`src/rtl/uart_bram_loader.sv`:
```
// uart_bram_loader: receives a program image over an 8N1 UART and writes it
// as 16-bit words into BRAM port A, holding the CPU while a packet is in flight.
// Packet: 0xA5, LEN_HI, LEN_LO, LEN x {DATA_HI, DATA_LO}, CHK (XOR of LEN/DATA bytes).
// Ports:
//   clk, rst        system clock, asynchronous active-high reset
//   uart_rx         serial input (idle high, LSB first), asynchronous to clk
//   bram_wea        one-cycle write strobe to BRAM port A
//   bram_addra      16-bit write address
//   bram_dina       16-bit write data
//   cpu_hold        high while a packet is being received
//   load_done       level, packet loaded and checksum matched
//   load_err        level, framing / checksum / timeout error
module uart_bram_loader #(
  parameter int unsigned CLK_FREQ     = 50_000_000,
  parameter int unsigned BAUD         = 115_200,
  parameter logic [15:0] BASE_ADDR    = 16'h0000,
  parameter int unsigned TIMEOUT_BITS = 64
) (
  input  logic        clk,
  input  logic        rst,
  input  logic        uart_rx,
  output logic        bram_wea,
  output logic [15:0] bram_addra,
  output logic [15:0] bram_dina,
  output logic        cpu_hold,
  output logic        load_done,
  output logic        load_err
);

  localparam int unsigned CLKS_PER_BIT = CLK_FREQ / BAUD;
  localparam int unsigned HALF_BIT     = CLKS_PER_BIT / 2;
  localparam int unsigned TIMEOUT_CYC  = TIMEOUT_BITS * CLKS_PER_BIT;
  localparam int unsigned CNT_W        = $clog2(CLKS_PER_BIT + 1);
  localparam int unsigned TO_W         = $clog2(TIMEOUT_CYC + 1);
  localparam logic [7:0]  SYNC_BYTE    = 8'hA5;

  typedef enum logic [1:0] {RX_IDLE, RX_START, RX_DATA, RX_STOP} rx_state_t;
  typedef enum logic [2:0] {
    P_IDLE, P_LEN_HI, P_LEN_LO, P_DATA_HI, P_DATA_LO, P_CHECK, P_DONE, P_ERROR
  } pk_state_t;

  // ---------------- UART receiver ----------------
  logic             r_rx_meta, r_rx_sync, r_rx_prev;
  rx_state_t        r_rx_state, w_rx_state;
  logic [CNT_W-1:0] r_rx_cnt, w_rx_cnt;
  logic [2:0]       r_rx_bits, w_rx_bits;
  logic [7:0]       r_rx_shift, w_rx_shift;
  logic             r_byte_valid, w_byte_valid;
  logic             r_frame_err, w_frame_err;

  // Receiver state and datapath registers; synchronizer resets to line idle.
  always_ff @(posedge clk or posedge rst) begin
    if (rst) begin
      r_rx_meta    <= 1'b1;
      r_rx_sync    <= 1'b1;
      r_rx_prev    <= 1'b1;
      r_rx_state   <= RX_IDLE;
      r_rx_cnt     <= '0;
      r_rx_bits    <= '0;
      r_rx_shift   <= '0;
      r_byte_valid <= 1'b0;
      r_frame_err  <= 1'b0;
    end else begin
      r_rx_meta    <= uart_rx;
      r_rx_sync    <= r_rx_meta;
      r_rx_prev    <= r_rx_sync;
      r_rx_state   <= w_rx_state;
      r_rx_cnt     <= w_rx_cnt;
      r_rx_bits    <= w_rx_bits;
      r_rx_shift   <= w_rx_shift;
      r_byte_valid <= w_byte_valid;
      r_frame_err  <= w_frame_err;
    end
  end

  // Receiver next state: start bit confirmed at half-bit, data/stop at bit centres.
  always_comb begin
    w_rx_state   = r_rx_state;
    w_rx_cnt     = r_rx_cnt + CNT_W'(1);
    w_rx_bits    = r_rx_bits;
    w_rx_shift   = r_rx_shift;
    w_byte_valid = 1'b0;
    w_frame_err  = 1'b0;
    case (r_rx_state)
      RX_IDLE: begin
        w_rx_cnt = '0;
        // require a real high->low edge so a held-low line never restarts
        if (r_rx_prev && !r_rx_sync) w_rx_state = RX_START;
      end
      RX_START: begin
        if (r_rx_cnt == CNT_W'(HALF_BIT - 1)) begin
          w_rx_cnt   = '0;
          w_rx_bits  = '0;
          w_rx_state = r_rx_sync ? RX_IDLE : RX_DATA;
        end
      end
      RX_DATA: begin
        if (r_rx_cnt == CNT_W'(CLKS_PER_BIT - 1)) begin
          w_rx_cnt   = '0;
          w_rx_shift = {r_rx_sync, r_rx_shift[7:1]};
          w_rx_bits  = r_rx_bits + 3'd1;
          if (r_rx_bits == 3'd7) w_rx_state = RX_STOP;
        end
      end
      RX_STOP: begin
        if (r_rx_cnt == CNT_W'(CLKS_PER_BIT - 1)) begin
          w_rx_cnt     = '0;
          w_byte_valid = r_rx_sync;
          w_frame_err  = !r_rx_sync;
          w_rx_state   = RX_IDLE;
        end
      end
      default: w_rx_state = RX_IDLE;
    endcase
  end

  // ---------------- packet loader ----------------
  pk_state_t       r_state, w_state;
  logic [15:0]     r_len, w_len;
  logic [7:0]      r_hi, w_hi;
  logic [7:0]      r_chk, w_chk;
  logic [15:0]     r_addr, w_addr;
  logic            r_wea, w_wea;
  logic [15:0]     r_dina, w_dina;
  logic            r_hold, w_hold;
  logic            r_done, w_done;
  logic            r_err, w_err;
  logic [TO_W-1:0] r_to_cnt;
  logic            w_active, w_timeout;

  assign w_active  = (r_state != P_IDLE) && (r_state != P_DONE) && (r_state != P_ERROR);
  assign w_timeout = w_active && (r_to_cnt == TO_W'(TIMEOUT_CYC - 1));

  // Inter-byte idle timer: runs only while a packet is open and the line is idle.
  always_ff @(posedge clk or posedge rst) begin
    if (rst)                                    r_to_cnt <= '0;
    else if (!w_active || r_rx_state != RX_IDLE) r_to_cnt <= '0;
    else if (!w_timeout)                        r_to_cnt <= r_to_cnt + TO_W'(1);
  end

  // Loader state and registered outputs.
  always_ff @(posedge clk or posedge rst) begin
    if (rst) begin
      r_state <= P_IDLE;
      r_len   <= '0;
      r_hi    <= '0;
      r_chk   <= '0;
      r_addr  <= BASE_ADDR;
      r_wea   <= 1'b0;
      r_dina  <= '0;
      r_hold  <= 1'b0;
      r_done  <= 1'b0;
      r_err   <= 1'b0;
    end else begin
      r_state <= w_state;
      r_len   <= w_len;
      r_hi    <= w_hi;
      r_chk   <= w_chk;
      r_addr  <= w_addr;
      r_wea   <= w_wea;
      r_dina  <= w_dina;
      r_hold  <= w_hold;
      r_done  <= w_done;
      r_err   <= w_err;
    end
  end

  // Loader next state; address advances the cycle after each write strobe.
  always_comb begin
    w_state = r_state;
    w_len   = r_len;
    w_hi    = r_hi;
    w_chk   = r_chk;
    w_addr  = r_wea ? r_addr + 16'd1 : r_addr;
    w_wea   = 1'b0;
    w_dina  = r_dina;
    w_hold  = r_hold;
    w_done  = r_done;
    w_err   = r_err;
    case (r_state)
      P_IDLE, P_DONE, P_ERROR: begin
        if (r_byte_valid && r_rx_shift == SYNC_BYTE) begin
          w_state = P_LEN_HI;
          w_hold  = 1'b1;
          w_done  = 1'b0;
          w_err   = 1'b0;
          w_addr  = BASE_ADDR;
          w_chk   = '0;
        end
      end
      P_LEN_HI: begin
        if (r_byte_valid) begin
          w_len[15:8] = r_rx_shift;
          w_chk       = r_chk ^ r_rx_shift;
          w_state     = P_LEN_LO;
        end
      end
      P_LEN_LO: begin
        if (r_byte_valid) begin
          w_len[7:0] = r_rx_shift;
          w_chk      = r_chk ^ r_rx_shift;
          w_state    = ({r_len[15:8], r_rx_shift} == 16'd0) ? P_CHECK : P_DATA_HI;
        end
      end
      P_DATA_HI: begin
        if (r_byte_valid) begin
          w_hi    = r_rx_shift;
          w_chk   = r_chk ^ r_rx_shift;
          w_state = P_DATA_LO;
        end
      end
      P_DATA_LO: begin
        if (r_byte_valid) begin
          w_wea   = 1'b1;
          w_dina  = {r_hi, r_rx_shift};
          w_chk   = r_chk ^ r_rx_shift;
          w_len   = r_len - 16'd1;
          w_state = (r_len == 16'd1) ? P_CHECK : P_DATA_HI;
        end
      end
      P_CHECK: begin
        if (r_byte_valid) begin
          w_hold = 1'b0;
          if (r_rx_shift == r_chk) begin
            w_state = P_DONE;
            w_done  = 1'b1;
          end else begin
            w_state = P_ERROR;
            w_err   = 1'b1;
          end
        end
      end
      default: w_state = P_IDLE;
    endcase
    // framing error or inter-byte timeout aborts an open packet
    if (w_active && (r_frame_err || w_timeout)) begin
      w_state = P_ERROR;
      w_err   = 1'b1;
      w_done  = 1'b0;
      w_hold  = 1'b0;
      w_wea   = 1'b0;
    end
  end

  assign bram_wea   = r_wea;
  assign bram_addra = r_addr;
  assign bram_dina  = r_dina;
  assign cpu_hold   = r_hold;
  assign load_done  = r_done;
  assign load_err   = r_err;

endmodule

```
`config.mk`:
```
export PLATFORM = asap7
export DESIGN_NAME = uart_bram_loader
export DESIGN_NICKNAME = d
export VERILOG_FILES = /design/src/rtl/uart_bram_loader.sv
export SDC_FILE = /design/constraint.sdc
export NUM_CORES = 1
export LEC_CHECK = 0
export BUFFER_PORTS_ARGS = -buffer_cell BUFx3_ASAP7_75t_R
export CAP_MARGIN = 40
export CORE_MARGIN = 1.2
export CORE_UTILIZATION = 45
export CORNER = WC
export CTS_CLUSTER_SIZE = 25
export DETAILED_ROUTE_END_ITERATION = 10
export PLACE_DENSITY_LB_ADDON = 0.3
export SLEW_MARGIN = 20
export SYNTH_ARGS = -nofsm -noshare
export SYNTH_HDL_FRONTEND = slang
export SYNTH_SLANG_ARGS = --single-unit
```
`constraint.sdc`:
```
# times in ps, capacitances in fF
create_clock -name clk -period 2270 [get_ports clk]
set_input_delay 567.5 -clock clk [delete_from_list [all_inputs] [get_ports clk]]
set_output_delay 567.5 -clock clk [all_outputs]
set_load 5 [all_outputs]
```
==> reports/results.tsv, run 1 <==
metric	value	unit
Worst Setup SP	bram_addra[4]	
Critical Path RT	1703	ps
CTS tree	built	
Async S/R FF share, synth	100	%
Hold Buf Count CTS	0	
dpl ws	1434	ps
vias in the first global route	5848	
Cell Rows	51	
Syn Inst Count	618	
H-tree depth	4	
worst reg2reg path startpoint	r_to_cnt[0]	
I/O Pins	39	
Total GRT Usage	7.56	%
mean routed wirelength per cell	1.87	um
post-synthesis sequential area ratio	47.7	%
Die X	16.5	um
Finish-stage setup viols	0	
crit path to	bram_addra[4]	
crit share post-route	39.2	%
# port buffers	38	
Yosys warnings	1	
Critical Path Sink Type	output port	
Synth Flop Type	DFFASRHQNx1	
Final Non-Filler Cells	875	
Core Box Area	193	um^2
via count	6125	
Fin Clk Skew	8.29	ps
Num CTS Buffers	17	
area growth from synthesis to layout	16.8	%
Final Critical Period	890	ps
WL final	1.64	mm
Clk Latency, worst-skew pair	123	ps
Post-CTS Resized	0	
antenna cells	0	
R2R setup slack	1721	ps
TNS Setup	0	ps
Util after Layout	54.2	%
Slew Viols, Final	0	
RR Endpoint	r_to_cnt[14]	
Clock Pin Slew Worst Setup and Hold Paths	21	ps
Fin. Hold Viols	0	
Overall Power	85.1	uW
placed cells	839	
maximum vdd drop	0.379	mV
largest net degree at the start of global routing	61	
nets	763	
Max Fclk	1120	MHz
Slew headroom	33.8	%
DIE HEIGHT	16.5	um
Initial Util	46.4	%
Remaining Overflow, GRT	0	
crit path kind	flop to output port	
Via density	7.00	
detailed placement HPWL	1.13	mm
Max Cap Viol	0	
Hold/Removal Path Class	flop to flop	
worst reg-to-reg path cell count	5	
first-pass GRT wire length	2.69	mm
#FFs+latches synth	113	
DRT Pass-1 Iters	4	
setup bufs post-CTS	0	
clk buf depth	2	
status	finished, final reports clean	
final setup margin	1380	ps
critical path fanouts, max	5	
crit path launch type	flop	
Worst EP arrival	322	ps
GP Congestion	0.538	
synth unique cells	37	
drt initial violations	94	
Pleak	1290	nW
Avg Cell Area, Syn	0.145	um^2
CTS sink cnt	113	
Slew @ Worst Pin	212	ps
DR DRC count	0	
Die Area	273	um^2
RSZ-0062 raised after global routing	false	
post-synth design cell area	89.7	um^2
Post-DRT Antenna Nets	0	
clock root cell	BUFx4	
pwr dens	813	mW/mm^2
share of layout cells above drive strength 1	26.3	%
-- cells in the mapped netlist, types with 9 or more instances --
| library cell | count | share of area (%) |
|---|---|---|
| OR3x1 | 22 | 2.1 |
| OAI21x1 | 24 | 3.1 |
| OA21x2 | 50 | 5.7 |
| AND4x1 | 15 | 1.7 |
| AO21x1 | 37 | 3.6 |
| NAND2x1 | 51 | 5.0 |
| DFFASRHQNx1 | 113 | 48 |
| XOR2x2 | 14 | 2.5 |
| OR5x1 | 9 | 1.2 |
| OR2x2 | 14 | 1.4 |
| XNOR2x2 | 9 | 1.6 |
| INVx1 | 74 | 3.6 |
| NOR2x1 | 13 | 1.3 |
| BUFx2 | 31 | 2.5 |
| OR4x1 | 12 | 1.4 |
| AND2x2 | 30 | 2.9 |
| AND3x1 | 42 | 4.1 |
| AOI21x1 | 14 | 1.8 |
-- area by class of cell --
cell class | count | area, um^2
Clock buffer | 27 | 4.99
Clock inverter | 5 | 0.423
Fill cell | 993 | 88.6
Inverter | 74 | 3.28
Multi-Input combinational cell | 398 | 41.2
Sequential cell | 113 | 42.8
Tap cell | 102 | 2.97
Tie cell | 113 | 4.94
Timing Repair Buffer | 43 | 4.14
-- per-stage QoR --
stage / hold slack (ps) / instance area (um^2)
after floorplan: 67.2 / 94.6
after global placement: 67.6 / 98.6
after detailed placement: 68.2 / 98.6
after CTS: 68.1 / 104
after global routing: 69.6 / 105
final: 67.8 / 105
-- cell usage in the layout, fill, tap and decap left out, types with 14 or more instances in the layout --
master,count
AND2x2,30
NAND2x1,51
AND4x1,15
BUFx3,39
OA21x2,50
AOI21x1,14
XOR2x2,14
AND3x1,42
OR3x1,22
OR2x2,14
INVx1,73
OAI21x1,24
TIEHIx1,113
DFFASRHQNx1,113
AO21x1,37
BUFx10,23
-- cells by family after synthesis --
group / after synthesis / share of synthesized area (%)
simple gates: 223 / 23.2
xor+xnor: 23 / 4.11
buf+inv: 106 / 6.29
other cells: 1 / 0.0488
compound gates: 152 / 18.6
flops: 113 / 47.7
-- worst min path at each step --
| stage | slack [ps] | cells after the start | endpoint | from |
|---|---|---|---|---|
| CTS | 68 | 1 | r_rx_sync | r_rx_meta |
| global route | 70 | 1 | r_rx_sync | r_rx_meta |
| detailed placement | 68 | 1 | r_rx_sync | r_rx_meta |
| floorplan | 67 | 1 | r_rx_sync | r_rx_meta |
| global placement | 68 | 1 | r_rx_sync | r_rx_meta |
| finish | 68 | 1 | r_rx_sync | r_rx_meta |
-- registers in the layout, summed over array words and instances (netlist names) --
signal / count
r_rx_state: 2
bram_wea: 1
r_chk: 8
r_len: 16
r_byte_valid: 1
r_rx_sync: 1
r_to_cnt: 15
r_state: 3
r_rx_bits: 3
r_rx_meta: 1
cpu_hold: 1
r_rx_cnt: 9
r_hi: 8
bram_dina: 16
r_rx_shift: 8
bram_addra: 16
load_done: 1
load_err: 1
r_frame_err: 1
r_rx_prev: 1
-- metal layers --
metal / track usage (%) / vias to the layer above / wire length [um]
M7: 0 / - / 0
M4: 2.36 / 51 / 108
M6: 0 / 0 / 0
M3: 16.4 / 294 / 899
M2: 16.1 / 3488 / 597
M1: - / 2292 / -
M5: 1.68 / 0 / 33
-- where the power goes --
group | switching, mW | leakage [nW] | internal, mW
Clock | 0.0194 | 108 | 0.0358
Combinational | 0.00233 | 977 | 0.000530
Sequential | 0.000247 | 205 | 0.0255
-- worst max-delay path, stage by stage, from the launching register on --
cell and delay [ps]:
DFFASRHQNx1 118, INVx1 37, BUFx3 44
(Power assumes the default switching activity.)
==> run 2: changes to the inputs <==
--- a/config.mk
+++ b/config.mk
@@ -5,6 +5,7 @@
 export SDC_FILE = /design/constraint.sdc
 export NUM_CORES = 1
 export LEC_CHECK = 0
+export ABC_AREA = 1
 export BUFFER_PORTS_ARGS = -buffer_cell BUFx3_ASAP7_75t_R
 export CAP_MARGIN = 40
 export CORE_MARGIN = 1.2
==> constraint.sdc (replaced) <==
# times in ps, capacitances in fF
create_clock -name clk -period 795 [get_ports clk]
set_input_delay 198.75 -clock clk [delete_from_list [all_inputs] [get_ports clk]]
set_output_delay 198.75 -clock clk [all_outputs]
set_load 5 [all_outputs]
==> run 2 against run 1 <==
Compared with the run above:
- utilization fell by 0.33 points
- first-iteration DRC count rose by 31%
- clock skew rose by 0.24 ps
- routed wire length fell by 4.8%
- global-route usage fell by 0.42 points
- clock power rose to 2.8 times the previous value
- non-clock buffer count fell by 1
- via count fell by 3.9%
- register-to-register slack got worse by 1500 ps
- hold slack improved by 1.0 ps
- die area rose by 1.9%
- largest power group unchanged
- highest routed layer unchanged
==> reports/results.tsv, run 2 <==
metric	value	unit
Fin. Hold Viols	0	
area taken by flip-flops and latches	42.8	um^2
R2R setup slack	241	ps
DIE HEIGHT	16.7	um
DR WL M4	80	um
Clk Latency, worst-skew pair	123	ps
vias in the first global route	5462	
Synth top area share	46.7	%
status	finished, final reports clean	
synth unique cells	32	
Initial Util	46.0	%
#FFs+latches synth	113	
first-pass GRT wire length	2.62	mm
RSZ-0062 raised after global routing	false	
simple-gate share of the synthesized area	25.3	%
antenna cells	0	
largest net degree at the start of global routing	66	
area of the multi-input gates	42.0	um^2
Hold/Removal Path Class	flop to flop	
Post-CTS Resized	0	
Async S/R FF share, synth	100	%
drt initial violations	123	
synth top area cells	DFFASRHQNx1, NOR2x1, AO21x1, NAND2x1, INVx1	
Critical Path RT	903	ps
Max Fclk	1800	MHz
maximum vdd drop	1.25	mV
Hold Buf Count CTS	0	
clock root cell	BUFx4	
post-synth design cell area	91.7	um^2
Die X	16.7	um
WL final	1.56	mm
Post-DRT Antenna Nets	0	
Critical Path Sink Type	flop	
share of layout cells above drive strength 1	17.1	%
worst reg-to-reg path cell count	7	
post-synthesis sequential area ratio	46.7	%
largest family of logic cells by synthesized area	simple AND/OR/NAND/NOR gates	
# port buffers	38	
Worst EP arrival	662	ps
Slew Viols, Final	0	
I/O Pins	39	
Overall Power	268	uW
Fin Clk Skew	8.53	ps
crit path launch type	flop	
DR DRC count	0	
Slew @ Worst Pin	224	ps
H-tree depth	4	
wl on M2	653	um
Synth area leader	DFFASRHQNx1	
Hold Path End	r_rx_sync	
DRT Pass-1 Iters	3	
commonest non-fill, non-tap cell in the layout	INVx1	
Cell Chain, Critical Path	INVx1 > AND3x1 > AND3x1 > AND2x4 > INVx1 > NAND2x1 > OAI22x1	
slowest stage delay, CP	129	ps
Slew headroom	30.1	%
critical path fanouts, max	12	
nets	831	
Hold Crit Start	r_rx_meta	
pwr dens	2500	mW/mm^2
via count	5887	
TNS Setup	0	ps
Synth top cells by count	INVx1, DFFASRHQNx1, NOR2x1	
most frequent cells in the layout	INVx1, DFFASRHQNx1, TIEHIx1	
Core Box Area	199	um^2
Clock Pin Slew Worst Setup and Hold Paths	21	ps
worst reg2reg path startpoint	r_rx_shift[7]	
fraction of synthesized cell area in xor and xnor cells	4.37	%
Top Layer Used	M5	
Die Area	278	um^2
RR Endpoint	r_chk[7]	
Max Cap Viol	0	
Pleak	1240	nW
fill count	1060	
Syn Inst Count	671	
crit path kind	flop to flop	
setup bufs post-CTS	0	
Yosys warnings	1	
CTS sink cnt	113	
hold depth	1	
Worst path slowest cell	DFFASRHQNx1	
Synth Flop Type	DFFASRHQNx1	
Finish-stage setup viols	0	
Via density	6.23	
most frequent cell after synthesis	INVx1	
compound-cell area share of the yosys netlist	16.2	%
mean routed wirelength per cell	1.65	um
Num CTS Buffers	17	
Avg Cell Area, Syn	0.137	um^2
area growth from synthesis to layout	17.1	%
Cell Rows	52	
GP Congestion	0.559	
Adder-Cell Fraction of Synth Area	0	%
detailed placement HPWL	1.15	mm
CTS tree	built	
crit share post-route	69.7	%
Final Critical Period	554	ps
Remaining Overflow, GRT	0	
routed length on M3	793	um
clk buf depth	2	
Total GRT Usage	7.14	%
[run 2: cell types whose count changed after synthesis, sizes merged, moves of 7 or more]
cell / change
OR5: -10
OR2: -14
OR3: -16
AO21: +29
NAND2: +16
OAI21: +8
AND4: -7
BUF: -16
INV: +48
OR4: -12
OA21: -40
AND2: -9
OAI22: +8
NOR2: +77
[run 2: kinds of logic (layout without fill, tap and decap cells)]
kind of cell / count (synthesis) / count (layout)
xor gates and xnor gates: 25 / 25
buffers and inverters: 138 / 196
AOI/OAI and AO/OA: 141 / 141
DFF: 113 / 113
and+or+nand+nor: 253 / 253
other: 1 / 113
[run 2: worst max-delay path: cells and delay by family, from the launching register on]
kind / cells / cell delay [ps]
compound gates: 1 / 36
buf+inv: 2 / 122
flops: 1 / 129
simple gates: 4 / 250
[run 2: per-stage QoR]
stage | hold slack (ps) | setup slack [ps] | instances | instance area (um^2) | util [%]
after global routing | 65.0 | 217 | 945 | 107 | 53.9
after detailed placement | 69.6 | 244 | 913 | 102 | 51.1
after global placement | 68.5 | 252 | 913 | 102 | 51.1
final | 68.8 | 241 | 945 | 107 | 53.9
after CTS | 69.5 | 241 | 945 | 107 | 53.9
after floorplan | 67.2 | 248 | 783 | 96.7 | -
[run 2: worst max path at each step]
stage | start | to | slack (ps) | cells after the start
floorplan | rst | r_rx_meta | 248 | 1
global placement | r_rx_shift[5] | r_chk[4] | 252 | 7
detailed placement | r_rx_shift[5] | r_chk[7] | 244 | 7
CTS | r_rx_shift[5] | r_chk[7] | 241 | 7
global route | r_rx_shift[5] | r_chk[7] | 217 | 7
finish | r_rx_shift[7] | r_chk[7] | 241 | 7
[run 2: area by class of cell]
| cell class | instances | area share, % |
|---|---|---|
| Sequential cell | 113 | 39.9 |
| Multi-Input combinational cell | 419 | 39.2 |
| Inverter | 122 | 5.13 |
| Clock buffer | 27 | 4.64 |
| Tie cell | 113 | 4.60 |
| Timing Repair Buffer | 42 | 3.37 |
| Tap cell | 104 | 2.82 |
| Clock inverter | 5 | 0.394 |
[run 2: power breakdown]
| part | leakage, nW | switching [mW] | internal, mW |
|---|---|---|---|
| registers | 206 | 0.00361 | 0.0784 |
| logic | 926 | 0.0182 | 0.00955 |
| clock network | 108 | 0.0546 | 0.102 |
| total | 1240 | 0.0765 | 0.190 |
[run 2: per-layer routing]
layer	up-vias	global-route usage (%)
M7	-	0
M6	0	0
M5	0	1.91
M4	41	2.03
M3	180	14.2
M2	3335	16.9
M1	2331	-
==> run 3: changes to the inputs <==
==> constraint.sdc (replaced) <==
# times in ps, capacitances in fF
create_clock -name clk -period 570 [get_ports clk]
set_input_delay 142.5 -clock clk [delete_from_list [all_inputs] [get_ports clk]]
set_output_delay 142.5 -clock clk [all_outputs]
set_load 5 [all_outputs]
==> run 3 against run 2 <==
Compared with the run above:
- hold slack got worse by 51 ps
- utilization is 0.13 points higher
- final area rose by 0.24%
- largest power group unchanged
==> reports/results.tsv, run 3 (synthesis results as in run 2) <==
metric	value	unit
detailed placement HPWL	1.16	mm
H-tree depth	4	
Final Critical Period	510	ps
Core Box Area	199	um^2
DIE HEIGHT	16.7	um
most frequent cells in the layout	INVx1, DFFASRHQNx1, TIEHIx1	
first-pass GRT wire length	2.59	mm
TNS Setup	0	ps
Pleak	1250	nW
Worst Setup SP	r_state[0]	
RSZ-0062 raised after global routing	false	
clk buf depth	2	
Initial Util	46.0	%
GP Congestion	0.553	
Max Fclk	1960	MHz
setup bufs post-CTS	0	
mean routed wirelength per cell	1.64	um
Fin Clk Skew	8.09	ps
Slew headroom	28.7	%
Fin. Hold Viols	0	
via count	5962	
area growth from synthesis to layout	17.4	%
Worst EP arrival	593	ps
routed length on M3	819	um
Num CTS Buffers	17	
pwr dens	3360	mW/mm^2
commonest non-fill, non-tap cell in the layout	INVx1	
Slew Viols, Final	0	
Hold Buf Count CTS	0	
CTS sink cnt	113	
Max Cap Viol	0	
crit path kind	flop to flop	
Hold Crit Start	uart_rx	
Post-CTS Resized	0	
Clk Latency, worst-skew pair	123	ps
Total GRT Usage	7.06	%
worst reg2reg path startpoint	r_state[0]	
DRT Pass-1 Iters	2	
Via density	6.26	
critical path fanouts, max	9	
I/O Pins	39	
crit share post-route	89.5	%
status	finished, final reports clean	
wl on M2	601	um
Die X	16.7	um
Remaining Overflow, GRT	0	
Finish-stage setup viols	0	
antenna cells	0	
clock root cell	BUFx4	
vias in the first global route	5474	
maximum vdd drop	1.52	mV
CTS tree	built	
Clock Pin Slew Worst Setup and Hold Paths	22	ps
share of layout cells above drive strength 1	17.9	%
# port buffers	38	
Cell Rows	52	
DR WL M4	111	um
WL final	1.56	mm
Die Area	278	um^2
Top Layer Used	M5	
DR DRC count	0	
Slew @ Worst Pin	228	ps
Hold/Removal Path Class	primary input to flop	
crit path launch type	flop	
drt initial violations	128	
Critical Path Sink Type	flop	
Post-DRT Antenna Nets	0	
Hold Slack	18.1	ps
nets	839	
Critical Path RT	653	ps
largest net degree at the start of global routing	60	
## run 3: changes by cell type in the layout (fill, tap and decap cells not counted), sizes merged
| cell | change |
|---|---|
| INV | +8 |
## run 3: metrics by stage
step / instance area (um^2) / setup slack (ps) / instances / total power [mW] / utilization (%)
2_1_floorplan: 96.7 / 79.6 / 783 / 0.152 / -
3_3_place_gp: 103 / 68.8 / 921 / 0.157 / 51.5
3_5_place_dp: 103 / 63.5 / 921 / 0.157 / 51.5
4_1_cts: 108 / 58.4 / 953 / 0.364 / 54.0
5_1_grt: 108 / 42.6 / 953 / 0.374 / 54.0
6_report: 108 / 59.8 / 953 / 0.361 / 54.0
## run 3: critical path, cell delays in order, from the launching register on
cell	delay [ps]
DFFASRHQNx1	142
AND3x1	51
BUFx2	48
OR3x1	53
AND2x2	35
INVx2	39
NAND2x1	66
OAI22x1	35
## run 3: report_power, final
part / internal, mW / switching (mW)
clock: 0.119 / 0.0882
combinational: 0.0135 / 0.0254
sequential: 0.109 / 0.00522
total: 0.241 / 0.119
## run 3: area by class of cell
class | instances | area, um^2
Fill cell | 1097 | 91.7
Sequential cell | 113 | 42.8
Multi-Input combinational cell | 419 | 42.0
Inverter | 122 | 5.51
Tie cell | 113 | 4.94
Timing Repair Buffer | 50 | 4.26
Clock buffer | 19 | 3.78
Tap cell | 104 | 3.03
Clock inverter | 13 | 1.25
## run 3: metal layers
layer  GRT usage (%)  vias up
M5              1.56        0
M3              14.7      245
M1                 -     2347
M7                 0        -
M4              2.17       36
M2              16.0     3334
M6                 0        0
## run 3: worst paths after layout
check,to,slack [ps],cells past startpoint
hold reg to reg,r_rx_sync,70,1
setup / recovery,r_chk[1],60,7
max in group asynchronous,bram_dina[1],351,3
setup reg to reg,r_chk[1],60,7
min in group asynchronous,bram_addra[11],57,2
hold / removal,r_rx_meta,18,1
